$ cat src/rtl/conv3d_wfetch.sv
// ============================================================================
// conv3d_wfetch : burst weight fetcher, memory -> weight buffer
// Revision      : 1.0
// ============================================================================
`default_nettype none

module conv3d_wfetch #(
  parameter int AW       = 30,
  parameter int DW       = 256,
  parameter int MAXBURST = 16
) (
  input  logic          clk,
  input  logic          rst,
  input  logic          cfg_prefetch,
  input  logic [AW-1:0] cfg_waddr,
  input  logic [7:0]    cfg_length_w,
  output logic          rd_read,
  output logic [AW-1:0] rd_addr,
  output logic [7:0]    rd_burstcount,
  input  logic          rd_waitrequest,
  input  logic          rd_readdatavalid,
  input  logic [DW-1:0] rd_readdata,
  output logic          wbuf_we,
  output logic [7:0]    wbuf_waddr,
  output logic [DW-1:0] wbuf_wdata,
  output logic          wfetch_busy,
  output logic          wfetch_done
);

  localparam int       c_BYTES = DW / 8;
  localparam logic [8:0] c_MAXB = 9'(MAXBURST);

  typedef enum logic [1:0] {
    S_IDLE = 2'd0,
    S_REQ  = 2'd1,
    S_DATA = 2'd2,
    S_DONE = 2'd3
  } state_t;

  state_t        r_state;
  state_t        w_next;

  logic [AW-1:0] r_addr;
  logic [8:0]    r_remaining;
  logic [8:0]    r_idx;
  logic [7:0]    r_burst_left;
  logic [7:0]    r_cur_bc;
  logic          r_we;
  logic [7:0]    r_waddr;
  logic [DW-1:0] r_wdata;

  logic [7:0]    w_bc;
  logic [AW-1:0] w_step;
  logic          w_last_word;

  // Burst size is the smaller of what is left and the burst cap.
  assign w_bc        = (r_remaining > c_MAXB) ? 8'(MAXBURST) : r_remaining[7:0];
  assign w_step      = AW'(r_cur_bc) * AW'(c_BYTES);
  assign w_last_word = rd_readdatavalid && (r_burst_left == 8'd1);

  always_ff @(posedge clk or negedge rst) begin
    if (!rst) begin
      r_state <= S_IDLE;
    end else begin
      r_state <= w_next;
    end
  end

  always_comb begin
    w_next = r_state;
    case (r_state)
      S_IDLE: begin
        if (cfg_prefetch) begin
          w_next = (cfg_length_w != 8'd0) ? S_REQ : S_DONE;
        end
      end
      S_REQ: begin
        if (!rd_waitrequest) begin
          w_next = S_DATA;
        end
      end
      S_DATA: begin
        if (w_last_word) begin
          w_next = (r_remaining != 9'd0) ? S_REQ : S_DONE;
        end
      end
      S_DONE: begin
        w_next = S_IDLE;
      end
      default: begin
        w_next = S_IDLE;
      end
    endcase
  end

  always_ff @(posedge clk or negedge rst) begin
    if (!rst) begin
      r_addr       <= '0;
      r_remaining  <= '0;
      r_idx        <= '0;
      r_burst_left <= '0;
      r_cur_bc     <= '0;
      r_we         <= 1'b0;
      r_waddr      <= '0;
      r_wdata      <= '0;
    end else begin
      r_we <= 1'b0;
      case (r_state)
        S_IDLE: begin
          if (cfg_prefetch) begin
            r_addr      <= cfg_waddr;
            r_remaining <= {1'b0, cfg_length_w};
            r_idx       <= '0;
          end
        end
        S_REQ: begin
          if (!rd_waitrequest) begin
            r_remaining  <= r_remaining - {1'b0, w_bc};
            r_burst_left <= w_bc;
            r_cur_bc     <= w_bc;
          end
        end
        S_DATA: begin
          if (rd_readdatavalid) begin
            // Index bit 8 guards against ever wrapping into entry 0.
            r_we         <= ~r_idx[8];
            r_waddr      <= r_idx[7:0];
            r_wdata      <= rd_readdata;
            r_idx        <= r_idx + 9'd1;
            r_burst_left <= r_burst_left - 8'd1;
            if (r_burst_left == 8'd1) begin
              r_addr <= r_addr + w_step;
            end
          end
        end
        default: begin
        end
      endcase
    end
  end

  assign rd_read       = (r_state == S_REQ);
  assign rd_addr       = r_addr;
  assign rd_burstcount = w_bc;
  assign wbuf_we       = r_we;
  assign wbuf_waddr    = r_waddr;
  assign wbuf_wdata    = r_wdata;
  assign wfetch_busy   = (r_state != S_IDLE);
  assign wfetch_done   = (r_state == S_DONE);

endmodule

`default_nettype wire

$ cat config.mk
export PLATFORM = asap7
export DESIGN_NAME = conv3d_wfetch
export DESIGN_NICKNAME = d
export VERILOG_FILES = /design/src/rtl/conv3d_wfetch.sv
export SDC_FILE = /design/constraint.sdc
export NUM_CORES = 1
export LEC_CHECK = 0
export BUFFER_PORTS_ARGS = -buffer_cell BUFx4_ASAP7_75t_R
export CAP_MARGIN = 15
export CORE_UTILIZATION = 50
export CORNER = TC
export CTS_BUF_LIST = BUFx8_ASAP7_75t_R BUFx16f_ASAP7_75t_R
export DETAILED_ROUTE_END_ITERATION = 6
export GPL_ROUTABILITY_DRIVEN = 0
export PLACE_DENSITY = 0.88
export SYNTH_ARGS = -nofsm -noshare
export SYNTH_HDL_FRONTEND = slang
export SYNTH_SLANG_ARGS = --single-unit
$ cat constraint.sdc
# times in ps, capacitances in fF
create_clock -name clk -period 400 [get_ports clk]
set_input_delay 40 -clock clk [delete_from_list [all_inputs] [get_ports clk]]
set_output_delay 40 -clock clk [all_outputs]
set_load 2 [all_outputs]
* After elaboration in Yosys (flattened, before gate mapping)
Index checks and enable logic that the tools add are counted.
** Word-level totals
- ROM bits :: 0
- Flip-flop bits (word level) :: 331
- Memories kept :: 0
- Output and inout bits :: 306
- Logic and storage cells :: 62
- Bits in latches :: 0
- Input bits :: 299
- Memory bits (writable) :: 0
** Operators by class
- Equality and inequality tests :: 9
- Shift-type cells :: 0
- Muxes and demuxes :: 22
- $mul :: 0
- Divide/modulo/power cells :: 0
- Add/subtract/negate cells :: 4
- Bitwise gates (word level) :: 2
- Reduce and logical (&&, ||, !) cells :: 15
- Magnitude comparators :: 1
** Operators by type and width (number)
- 30-bit two-way mux :: 3
- 30-bit case mux with 2 select lines :: 1
- 9-bit two-way mux :: 4
- 9-bit case mux with 2 select lines :: 2
- 30-bit by 13-bit adder with 30-bit output :: 1
- 8-bit two-way mux :: 3
- 8-bit case mux with 2 select lines :: 1
- 3-bit AND reduction :: 4
- 2-bit two-way mux :: 5
- 2-bit != test, second input constant :: 5
- 9-bit by 1-bit adder with 9-bit output, second input constant :: 1
- 9-bit by 5-bit greater-than comparator with 1-bit output, second input constant :: 1
- 9-bit nonzero test :: 1
- 9-bit by 8-bit subtractor with 9-bit output :: 1
- 8-bit by 1-bit equality test with 1-bit output, second input constant :: 1
- 2-bit case mux with 4 select lines :: 1
- 2-bit nonzero test :: 4
- 8-bit nonzero test :: 1
- 8-bit by 1-bit subtractor with 8-bit output, second input constant :: 1
- 2-bit equality test, second input constant :: 2
- 2-bit AND reduction :: 2
- 4-bit AND reduction :: 1
- 2-bit by 1-bit equality test with 1-bit output, second input constant :: 1
- 2-bit logical NOT :: 1
- other kinds (3) :: 5

* Depth between registers and ports, before layout
Gate-level depths: netlist of the first run.
- Depth after elaboration :: 5
- Gate-level depth with buffers :: 8
- Depth with buffers taken out :: 8

* Worst setup path before layout of the first run
OpenSTA, ideal clock, no wires.
- Path kind :: register -> register
- From :: register r_addr[6] (netlist: rd_addr[6])
- To :: register r_addr[16] (netlist: rd_addr[16])
- Cell stages (with the launch flop) :: 9
- Required time :: 371.4 ps
- Arrival time :: 321.2 ps
- Path buffers :: 0
- Setup slack :: 50.2 ps
- Library setup time :: 28.6 ps
- Period minus slack after synthesis :: 349.8 ps
- Cell sequence :: DFFASRHQNx1 INVx1 FAx1 MAJx2 OA211x2 OA22x2 OR5x1 AO21x1 OAI21x1
** On the way
- Longest elaborated chain between the ends :: 4
** RTL lines
- start, declared :: line 43 : logic [AW-1:0] r_addr;
- start signal, assigned :: line 111 : r_addr <= cfg_waddr;
- start signal, assigned :: line 132 : r_addr <= r_addr + w_step;
- 30-bit by 13-bit adder with 30-bit output :: line 132
- 30-bit two-way mux :: line 131 : if (r_burst_left == 8'd1) begin
- 30-bit two-way mux :: line 124 : if (rd_readdatavalid) begin
- 30-bit case mux with 2 select lines :: line 108 : case (r_state)
No other way between the ends. The select of a mux whose other input is x is not followed.
A chain may end at the register's enable or synchronous reset.

* Final worst setup path of the first run
- From :: register r_state[1]
- To :: register r_wdata[146] (netlist: wbuf_wdata[146])
** On the way
- Longest elaborated chain between the ends :: 2
** RTL lines
- start, declared :: line 40 : state_t r_state;
- start signal, assigned :: line 65 : r_state <= w_next;
- 2-bit equality test :: line 108
- 2-bit AND reduction (no line)
- end signal, assigned :: line 128 : r_wdata <= rd_readdata;
- end, declared :: line 50 : logic [DW-1:0] r_wdata;
No other way between the ends.

==> impl_results.md, run 1 <==
* Final worst-path cycle share at 103%
* IO Count at 605
* Register area share after synthesis at 55.8%
* Count of pins over their slew limit at 49
* Worst setup margin at -10.6 ps
* Power Density at 16200 nW/µm²
* Least-Margin Pin Slew at 365 ps
* Bufs and invs on worst path at 2
* CTS max path bufs at 3
* Crit path time final at 411 ps
* Fin Setup TNS at -112 ps
* Cells after Synth at 1571
* 1st-pass router iterations at 4
* Fin nets at 3066
* ANT nets after route at 0
* H-tree depth at 2
* CTS Buf Count at 40
* Die width at 23.1 µm
* DRC at 0
* CP max FO at 136
* Peak Freq at 2.44 GHz
* Max Cap Viol at 0
* Hold Path Class: in -> async
* Status: finished, violations left
* Largest area contributor in the netlist: DFFASRHQNx1
* Peak VDD IR at 0.00745 V
* GR Util All Layers at 16.6%
* Clock root buffer: BUFx8
* Setup crit start kind: flip-flop
* Slowest cell on the critical path: DFFASRHQNx1
* DIE AREA at 534 µm²
* RSZ-0062 raised after global routing: no
* Crit path DAT at 475 ps
* DRT iter0 DRCs at 580
* Vias post-DR at 20560
* Die Height at 23.1 µm
* Core Region at 438 µm²
* Crit path kind: reg -> reg
* Mapped Area at 223 µm²
* Delay of the slowest critical-path stage at 66 ps
* Area of the multi-input gates at 77.8 µm²
* Worst-Skew Late Latency at 85 ps
* Worst Clk Skew at 6.75 ps
* Crit path max-delay family: simple AND/OR/NAND/NOR gates
* Storage cell area at 124 µm²
* Final Hold Viols at 0
* Failing checks: max-slew violations, negative setup slack
* First-pass GRT wire length at 11100 µm
* Grt total ovfl at 0
* Port Buf Inserts at 601
* Rel. slew slack at -14.1%
* Antenna cells at 0
* Area growth syn-to-layout at 48.3%
* CTS sink count at 328
* Largest net degree at the start of global routing at 137
* Yosys cell types at 42
* Final setup vio count at 29
* Via density at 6.97
* Share of cells above drive strength 1 at 47.5%
* WL per Instance at 2.57 µm
* Post-DP HPWL at 4870 µm
* Worst-path cell chain: INVx2 -> AND3x1 -> BUFx24 -> AND2x2 -> AO21x1
* Yosys warning count at 1
* Critical path endpoint category: flip-flop
* CTS tree: done
* P_leak at 260 nW
* Placed cell count at 2589
* Reg clk slew, reported paths at 18 ps
* Syn Area/Cell at 0.142 µm²
* Area share of the largest cell type after synthesis at 55.8%
* Post-Layout Cell Count at 2948
* Filler cell count at 1612
* Power Total at 0.00536 W
* Most common cell after layout, fill and taps aside: BUFx4
* Required @ worst endpoint at 464 ps
* Vias in the first global route at 19018
* Hold_ws at 0.403 ps
* Ranking of synthesized cells by area: DFFASRHQNx1, AO21x1, AND2x2
* Synth Register Bits at 328
* Final wirelength at 7580 µm
* Initial Util at 50.9%
* Most frequent cells in the layout: BUFx4, INVx1, DFFASRHQNx1, TIEHIx1, AO21x1
* Standard-cell rows at 77
==> power breakdown <==
part / switching, W / leakage [nW] / internal, W
Sequential: 0.000229 / 56.0 / 0.00162
Combinational: 0.00133 / 191 / 0.00140
Clock: 0.000359 / 12.5 / 0.000424
Total: 0.00191 / 260 / 0.00345
==> cell usage after synthesis <==
cell type and count:
DFFASRHQNx1 328, INVx1 321, AO21x1 300, AND2x2 278, BUFx2 80, AND3x1 35
OA21x2 34, NAND2x1 28, OR3x1 16, NOR2x1 15, AOI21x1 14, AO32x1 13
OAI22x1 10, AO22x1 9, OAI21x1 9, OR4x1 9, OA211x2 8, OR2x2 8
OR5x1 8, XOR2x2 6, AND4x1 5, XNOR2x2 5, AO22x2 4, BUFx3 4
AOI22x1 2, BUFx6f 2, INVx2 2, MAJx2 2, NAND2x2 2, OR3x2 2
AND2x4 1, AND3x2 1, AND5x1 1, AO21x2 1, BUFx4f 1, FAx1 1
NAND3x1 1, OA222x2 1, OA22x2 1, OR4x2 1, TIEHIx1 1, TIELOx1 1
==> layer usage <==
| layer | up-vias | part of all wire (%) | global-route usage [%] | routed length [µm] |
|---|---|---|---|---|
| M1 | 6967 | - | - | - |
| M2 | 10635 | 26 | 33.4 | 1950 |
| M3 | 2455 | 49 | 34.6 | 3720 |
| M4 | 493 | 19 | 8.05 | 1440 |
| M5 | 8 | 6.1 | 5.42 | 464 |
| M6 | 2 | 0.040 | 0 | 3 |
| M7 | - | 0.053 | 0.0844 | 4 |
==> through the flow <==
| step | setup WS (ps) | utilization, % | cell area [µm²] |
|---|---|---|---|
| finish | -10.6 | 75.5 | 331 |
| global route | 20.1 | 75.5 | 331 |
| CTS | 14.1 | 75.3 | 330 |
| detailed placement | 40.8 | 68.5 | 300 |
| global placement | 45.4 | 68.5 | 300 |
| floorplan | 50.2 | - | 237 |
==> logic make-up after synthesis <==
group | share of synthesized area, %
adder cells (fa/ha/maj) | 0.209
buffers and inverters | 9.31
other | 0.0392
flip-flops | 55.8
AO/OA/AOI/OAI | 17.4
AND/OR/NAND/NOR | 16.5
XOR/XNOR | 0.791
==> path summary, 6_finish.rpt <==
path | startpoint | endpoint | slack (ps) | cells past startpoint
min reg2reg | r_remaining[8] | r_remaining[8] | 56 | 1
max in group asynchronous | rst | wbuf_waddr[7] | 336 | 3
max | r_state[1] | wbuf_wdata[146] | -11 | 5
max reg2reg | r_state[1] | wbuf_wdata[146] | -11 | 5
min in group clk | cfg_length_w[0] | r_remaining[0] | 4 | 3
min | rst | wbuf_wdata[105] | 0.4 | 3
==> cell type report <==
cell class / instances / area share, %
multi-input cells: 831 / 23.5
well taps: 154 / 1.36
tie cells: 331 / 4.38
repair buffers: 911 / 25.9
clock inverters: 21 / 0.326
inverters: 323 / 4.28
flip-flops and latches: 328 / 37.6
clock buffers: 49 / 2.59
==> state kept, by name, indices dropped and copies added, names as in the netlist <==
register and flops:
r_cur_bc 5, r_remaining 9, wbuf_waddr 8, wbuf_we 1, rd_addr 30, r_state 2, wbuf_wdata 256, r_burst_left 8
r_idx 9
==> worst reg2reg max path, stage delays in order, from the launching register on <==
cell         delay (ps)
DFFASRHQNx1          66
INVx2                37
AND3x1               55
BUFx24               37
AND2x2              173
AO21x1               22
==> repair_timing <==
item	in CTS	in global routing
endpoints found under the setup margin	0	1
hold buffers	279	8
setup buffers	0	2
endpoints found under the hold margin	362	8
No activity file was read; power rests on OpenSTA's default activity.
==> run 2: changes to the inputs <==
--- a/config.mk
+++ b/config.mk
@@ -13,6 +13,7 @@
 export DETAILED_ROUTE_END_ITERATION = 6
 export GPL_ROUTABILITY_DRIVEN = 0
 export PLACE_DENSITY = 0.88
+export SKIP_CTS_REPAIR_TIMING = 1
 export SYNTH_ARGS = -nofsm -noshare
 export SYNTH_HDL_FRONTEND = slang
 export SYNTH_SLANG_ARGS = --single-unit
==> constraint.sdc (replaced) <==
# times in ps, capacitances in fF
create_clock -name clk -period 430 [get_ports clk]
set_input_delay 43 -clock clk [delete_from_list [all_inputs] [get_ports clk]]
set_output_delay 43 -clock clk [all_outputs]
set_load 2 [all_outputs]
==> run 2 against run 1 <==
The run now ends clean. Worst setup slack improved by 19 ps. Critical path depth unchanged. Sequential share of layout area increased by 1.4 points. Non-clock buffer count decreased by 161. Final cell count decreased by 5.7%. Design area decreased by 3.5%. Hold slack improved by 3.8 ps. Core utilization decreased by 2.7 points. Register-to-register slack improved by 19 ps. Power decreased by 8.8%. Critical endpoint is now wbuf_wdata[66]. Largest cell class unchanged. Largest power group unchanged.
==> impl_results.md, run 2 (synthesis gave the netlist of run 1 again) <==
* Worst Clk Skew at 4.28 ps
* IO Count at 605
* Share of cells above drive strength 1 at 44.2%
* Power Density at 15300 nW/µm²
* Setup crit start kind: flip-flop
* Most common cell after layout, fill and taps aside: BUFx4
* Placed cell count at 2580
* H-tree depth at 2
* CTS max path bufs at 3
* DRC at 0
* Most frequent cells in the layout: BUFx4, INVx1, DFFASRHQNx1, TIEHIx1, AO21x1
* Fin nets at 2905
* Grt total ovfl at 0
* Worst-Skew Late Latency at 82 ps
* CTS tree: done
* Final worst-path cycle share at 98.2%
* CTS sink count at 328
* Initial Util at 50.9%
* Hold_ws at 4.20 ps
* Least-Margin Pin Slew at 254 ps
* Rel. slew slack at 20.5%
* Peak Freq at 2.37 GHz
* Largest net degree at the start of global routing at 260
* Core Region at 438 µm²
* P_leak at 249 nW
* GR Util All Layers at 13.9%
* Area growth syn-to-layout at 43.0%
* Hold Path Depth at 3
* Vias in the first global route at 16332
* Final Hold Viols at 0
* ANT nets after route at 0
* First-pass GRT wire length at 9400 µm
* Max Cap Viol at 0
* Die width at 23.1 µm
* DIE AREA at 534 µm²
* Peak VDD IR at 0.00708 V
* Fin Setup TNS at 0 ps
* DRT iter0 DRCs at 627
* Max reg flops at 256
* Count of pins over their slew limit at 0
* CTS Buf Count at 40
* Post-Layout Cell Count at 2781
* Reg clk slew, reported paths at 16 ps
* Reg2Reg Setup Slack at 8 ps
* Via density at 6.78
* Hold Path Class: in -> reg
* Vias post-DR at 18865
* RSZ-0062 raised after global routing: no
* Clock root buffer: BUFx8
* Die Height at 23.1 µm
* Required @ worst endpoint at 504 ps
* Reg2Reg Depth at 5
* 1st-pass router iterations at 4
* Standard-cell rows at 77
* Final setup vio count at 0
* Crit path DAT at 496 ps
* Status: complete, no violations
* Filler cell count at 1824
* Crit path kind: reg -> reg
* Critical path endpoint category: flip-flop
* Crit path time final at 422 ps
* Port Buf Inserts at 601
* WL per Instance at 2.44 µm
* Antenna cells at 0
* Final wirelength at 6790 µm
* Post-DP HPWL at 4790 µm
* CP max FO at 153
run 2: cell count changes in the layout (fill, tap and decap cells not counted), sizes merged:
cell,delta
INV,-7
BUF,-160
run 2: final timing paths:
check / startpoint / end
max: r_state[0] / wbuf_wdata[66]
min: rd_readdata[108] / wbuf_wdata[108]
max reg2reg: r_state[0] / wbuf_wdata[66]
min reg2reg: r_remaining[8] / r_remaining[8]
max in group asynchronous: rst / wbuf_wdata[6]
min in group asynchronous: rst / wbuf_wdata[54]
run 2: critical path: stages (launching register included):
cell	delay, ps
DFFASRHQNx1	79
INVx2	23
OR3x1	48
BUFx24	40
BUFx24	58
AO21x1	54
run 2: layer usage:
metal	track usage, %	wire, µm	vias up
M4	7.81	1320	422
M2	29.5	1800	9867
M5	5.25	425	4
M7	0	0	-
M3	26.7	3240	1933
M6	0	1	0
M1	-	-	6639
run 2: layout make-up:
class	count	area, µm²	area share [%]
Clock buffer	50	8.75	2.74
Clock inverter	14	0.685	0.215
Inverter	323	14.2	4.44
Multi-Input combinational cell	831	77.8	24.4
Sequential cell	328	124	39.0
Tap cell	154	4.49	1.41
Tie cell	331	14.5	4.54
Timing Repair Buffer	750	74.2	23.3
run 2: metrics by stage:
| step | total power, W | utilization [%] | setup slack [ps] | instance area [µm²] |
|---|---|---|---|---|
| 2_1_floorplan | 0.00314 | - | 80.2 | 237 |
| 3_3_place_gp | 0.00407 | 68.2 | 75.5 | 299 |
| 3_5_place_dp | 0.00411 | 68.2 | 73.1 | 299 |
| 4_1_cts | 0.00482 | 70.4 | 32.5 | 308 |
| 5_1_grt | 0.00502 | 72.8 | 2.40 | 319 |
| 6_report | 0.00489 | 72.8 | 7.90 | 319 |
run 2: power by group:
group | internal (W) | switching (W)
sequential | 0.00151 | 0.000198
clock | 0.000399 | 0.000318
combinational | 0.00129 | 0.00118
total | 0.00319 | 0.00170
==> run 3: changes to the inputs <==
==> constraint.sdc (replaced) <==
# times in ps, capacitances in fF
create_clock -name clk -period 430 [get_ports clk]
set_input_delay 64.5 -clock clk [delete_from_list [all_inputs] [get_ports clk]]
set_output_delay 64.5 -clock clk [all_outputs]
set_load 2 [all_outputs]
==> run 3 against run 2 <==
Routed wire length shrank 5.7%. Fmax increased by 8.0%. Final cell count down 4.3%. Non-clock buffer count fell by 124. Register-to-register slack better by 60 ps.
==> impl_results.md, run 3 (synthesis gave the netlist of run 1 again) <==
* 1st-pass router iterations at 4
* Critical path endpoint category: primary output
* IO Count at 605
* DRC at 0
* Crit path max-delay family: buffers and inverters
* Vias in the first global route at 16387
* Slowest cell on the critical path: DFFASRHQNx1
* Max Cap Viol at 0
* CP max FO at 13
* Initial Util at 50.9%
* Most frequent cells in the layout: BUFx4, INVx1, DFFASRHQNx1, TIEHIx1, AO21x1
* Core Region at 438 µm²
* Via density at 6.82
* Grt total ovfl at 0
* CTS Buf Count at 40
* Setup crit start kind: flip-flop
* Delay of the slowest critical-path stage at 91 ps
* Worst-Skew Late Latency at 83 ps
* WL M3 at 2950 µm
* RSZ-0062 raised after global routing: no
* Vias post-DR at 18152
* Final wirelength at 6400 µm
* CTS max path bufs at 3
* Worst-path cell chain: INVx2 -> NAND2x1 -> INVx1 -> BUFx4
* Status: complete, no violations
* First-pass GRT wire length at 9440 µm
* Fin nets at 2781
* M2 WL at 1700 µm
* Bufs and invs on worst path at 3
* H-tree depth at 2
* Count of pins over their slew limit at 0
* Port Buf Inserts at 601
* Worst Clk Skew at 4.75 ps
* Reg clk slew, reported paths at 14 ps
* Max reg flops at 256
* Rel. slew slack at 35.3%
* Area growth syn-to-layout at 38.9%
* Largest net degree at the start of global routing at 133
* Clock root buffer: BUFx8
* Least-Margin Pin Slew at 207 ps
* Final Hold Viols at 0
* Power Total at 0.00484 W
* Crit path kind: reg -> out
* Post-DP HPWL at 4900 µm
* Peak VDD IR at 0.00725 V
* Hold_ws at 9.13 ps
* Hold Path Class: in -> reg
* ANT nets after route at 0
* Most common cell after layout, fill and taps aside: BUFx4
* Peak Freq at 2.56 GHz
* Crit path DAT at 327 ps
* P_leak at 239 nW
* GR Util All Layers at 14.0%
* M4 wire len at 1300 µm
* Die width at 23.1 µm
* WL per Instance at 2.40 µm
* Share of cells above drive strength 1 at 41.5%
* DRT iter0 DRCs at 448
* Die Height at 23.1 µm
* Required @ worst endpoint at 366 ps
* Crit path time final at 391 ps
* Standard-cell rows at 77
* Antenna cells at 0
* Final worst-path cycle share at 90.9%
* Power Density at 15600 nW/µm²
* CTS sink count at 328
* Fin Setup TNS at 0 ps
* DIE AREA at 534 µm²
* Final setup vio count at 0
* CTS tree: done
==> run 3: final timing paths <==
path | start | endpoint | slack [ps] | cells past startpoint
setup reg to reg | rd_addr[5] | rd_addr[21] | 68 | 8
max in group asynchronous | rst | wbuf_wdata[107] | 202 | 5
hold reg to reg | r_remaining[8] | r_remaining[8] | 55 | 1
setup / recovery | r_state[0] | rd_read | 39 | 4
hold / removal | cfg_waddr[7] | rd_addr[7] | 9 | 3
min in group asynchronous | rst | wbuf_wdata[233] | 15 | 3
==> run 3: tightest hold or removal path, cell delays in order <==
cell and delay, ps:
BUFx4 22, AOI21x1 11, OAI22x1 8
==> run 3: metrics by stage <==
stage,utilization (%),instance area [µm²],std cells,worst slack [ps]
2_1_floorplan,-,237,1900,80.2
3_3_place_gp,68.3,299,2589,74.2
3_5_place_dp,68.3,299,2589,70.1
4_1_cts,70.6,309,2658,39.3
5_1_grt,70.7,310,2662,25.9
6_report,70.7,310,2662,39.0
==> run 3: where the power goes <==
| part | internal [W] | switching [W] | total (W) |
|---|---|---|---|
| clock | 0.000402 | 0.000321 | 0.000723 |
| combinational | 0.00126 | 0.00116 | 0.00242 |
| sequential | 0.00151 | 0.000194 | 0.00170 |
| total | 0.00317 | 0.00167 | 0.00484 |
==> run 3: layer usage <==
metal / part of all wire, % / track usage [%]
M4: 20 / 7.92
M5: 6.8 / 4.92
M7: 0 / 0
M6: 0.11 / 0.151
M2: 27 / 29.3
M3: 46 / 27.3
==> run 3: final cells by class <==
type / count / area (µm²)
Fill cell: 1983 / 128
Clock inverter: 19 / 1.02
Inverter: 323 / 14.2
Tie cell: 331 / 14.5
Sequential cell: 328 / 124
Timing Repair Buffer: 626 / 64.7
Tap cell: 154 / 4.49
Multi-Input combinational cell: 831 / 77.8
Clock buffer: 50 / 8.75
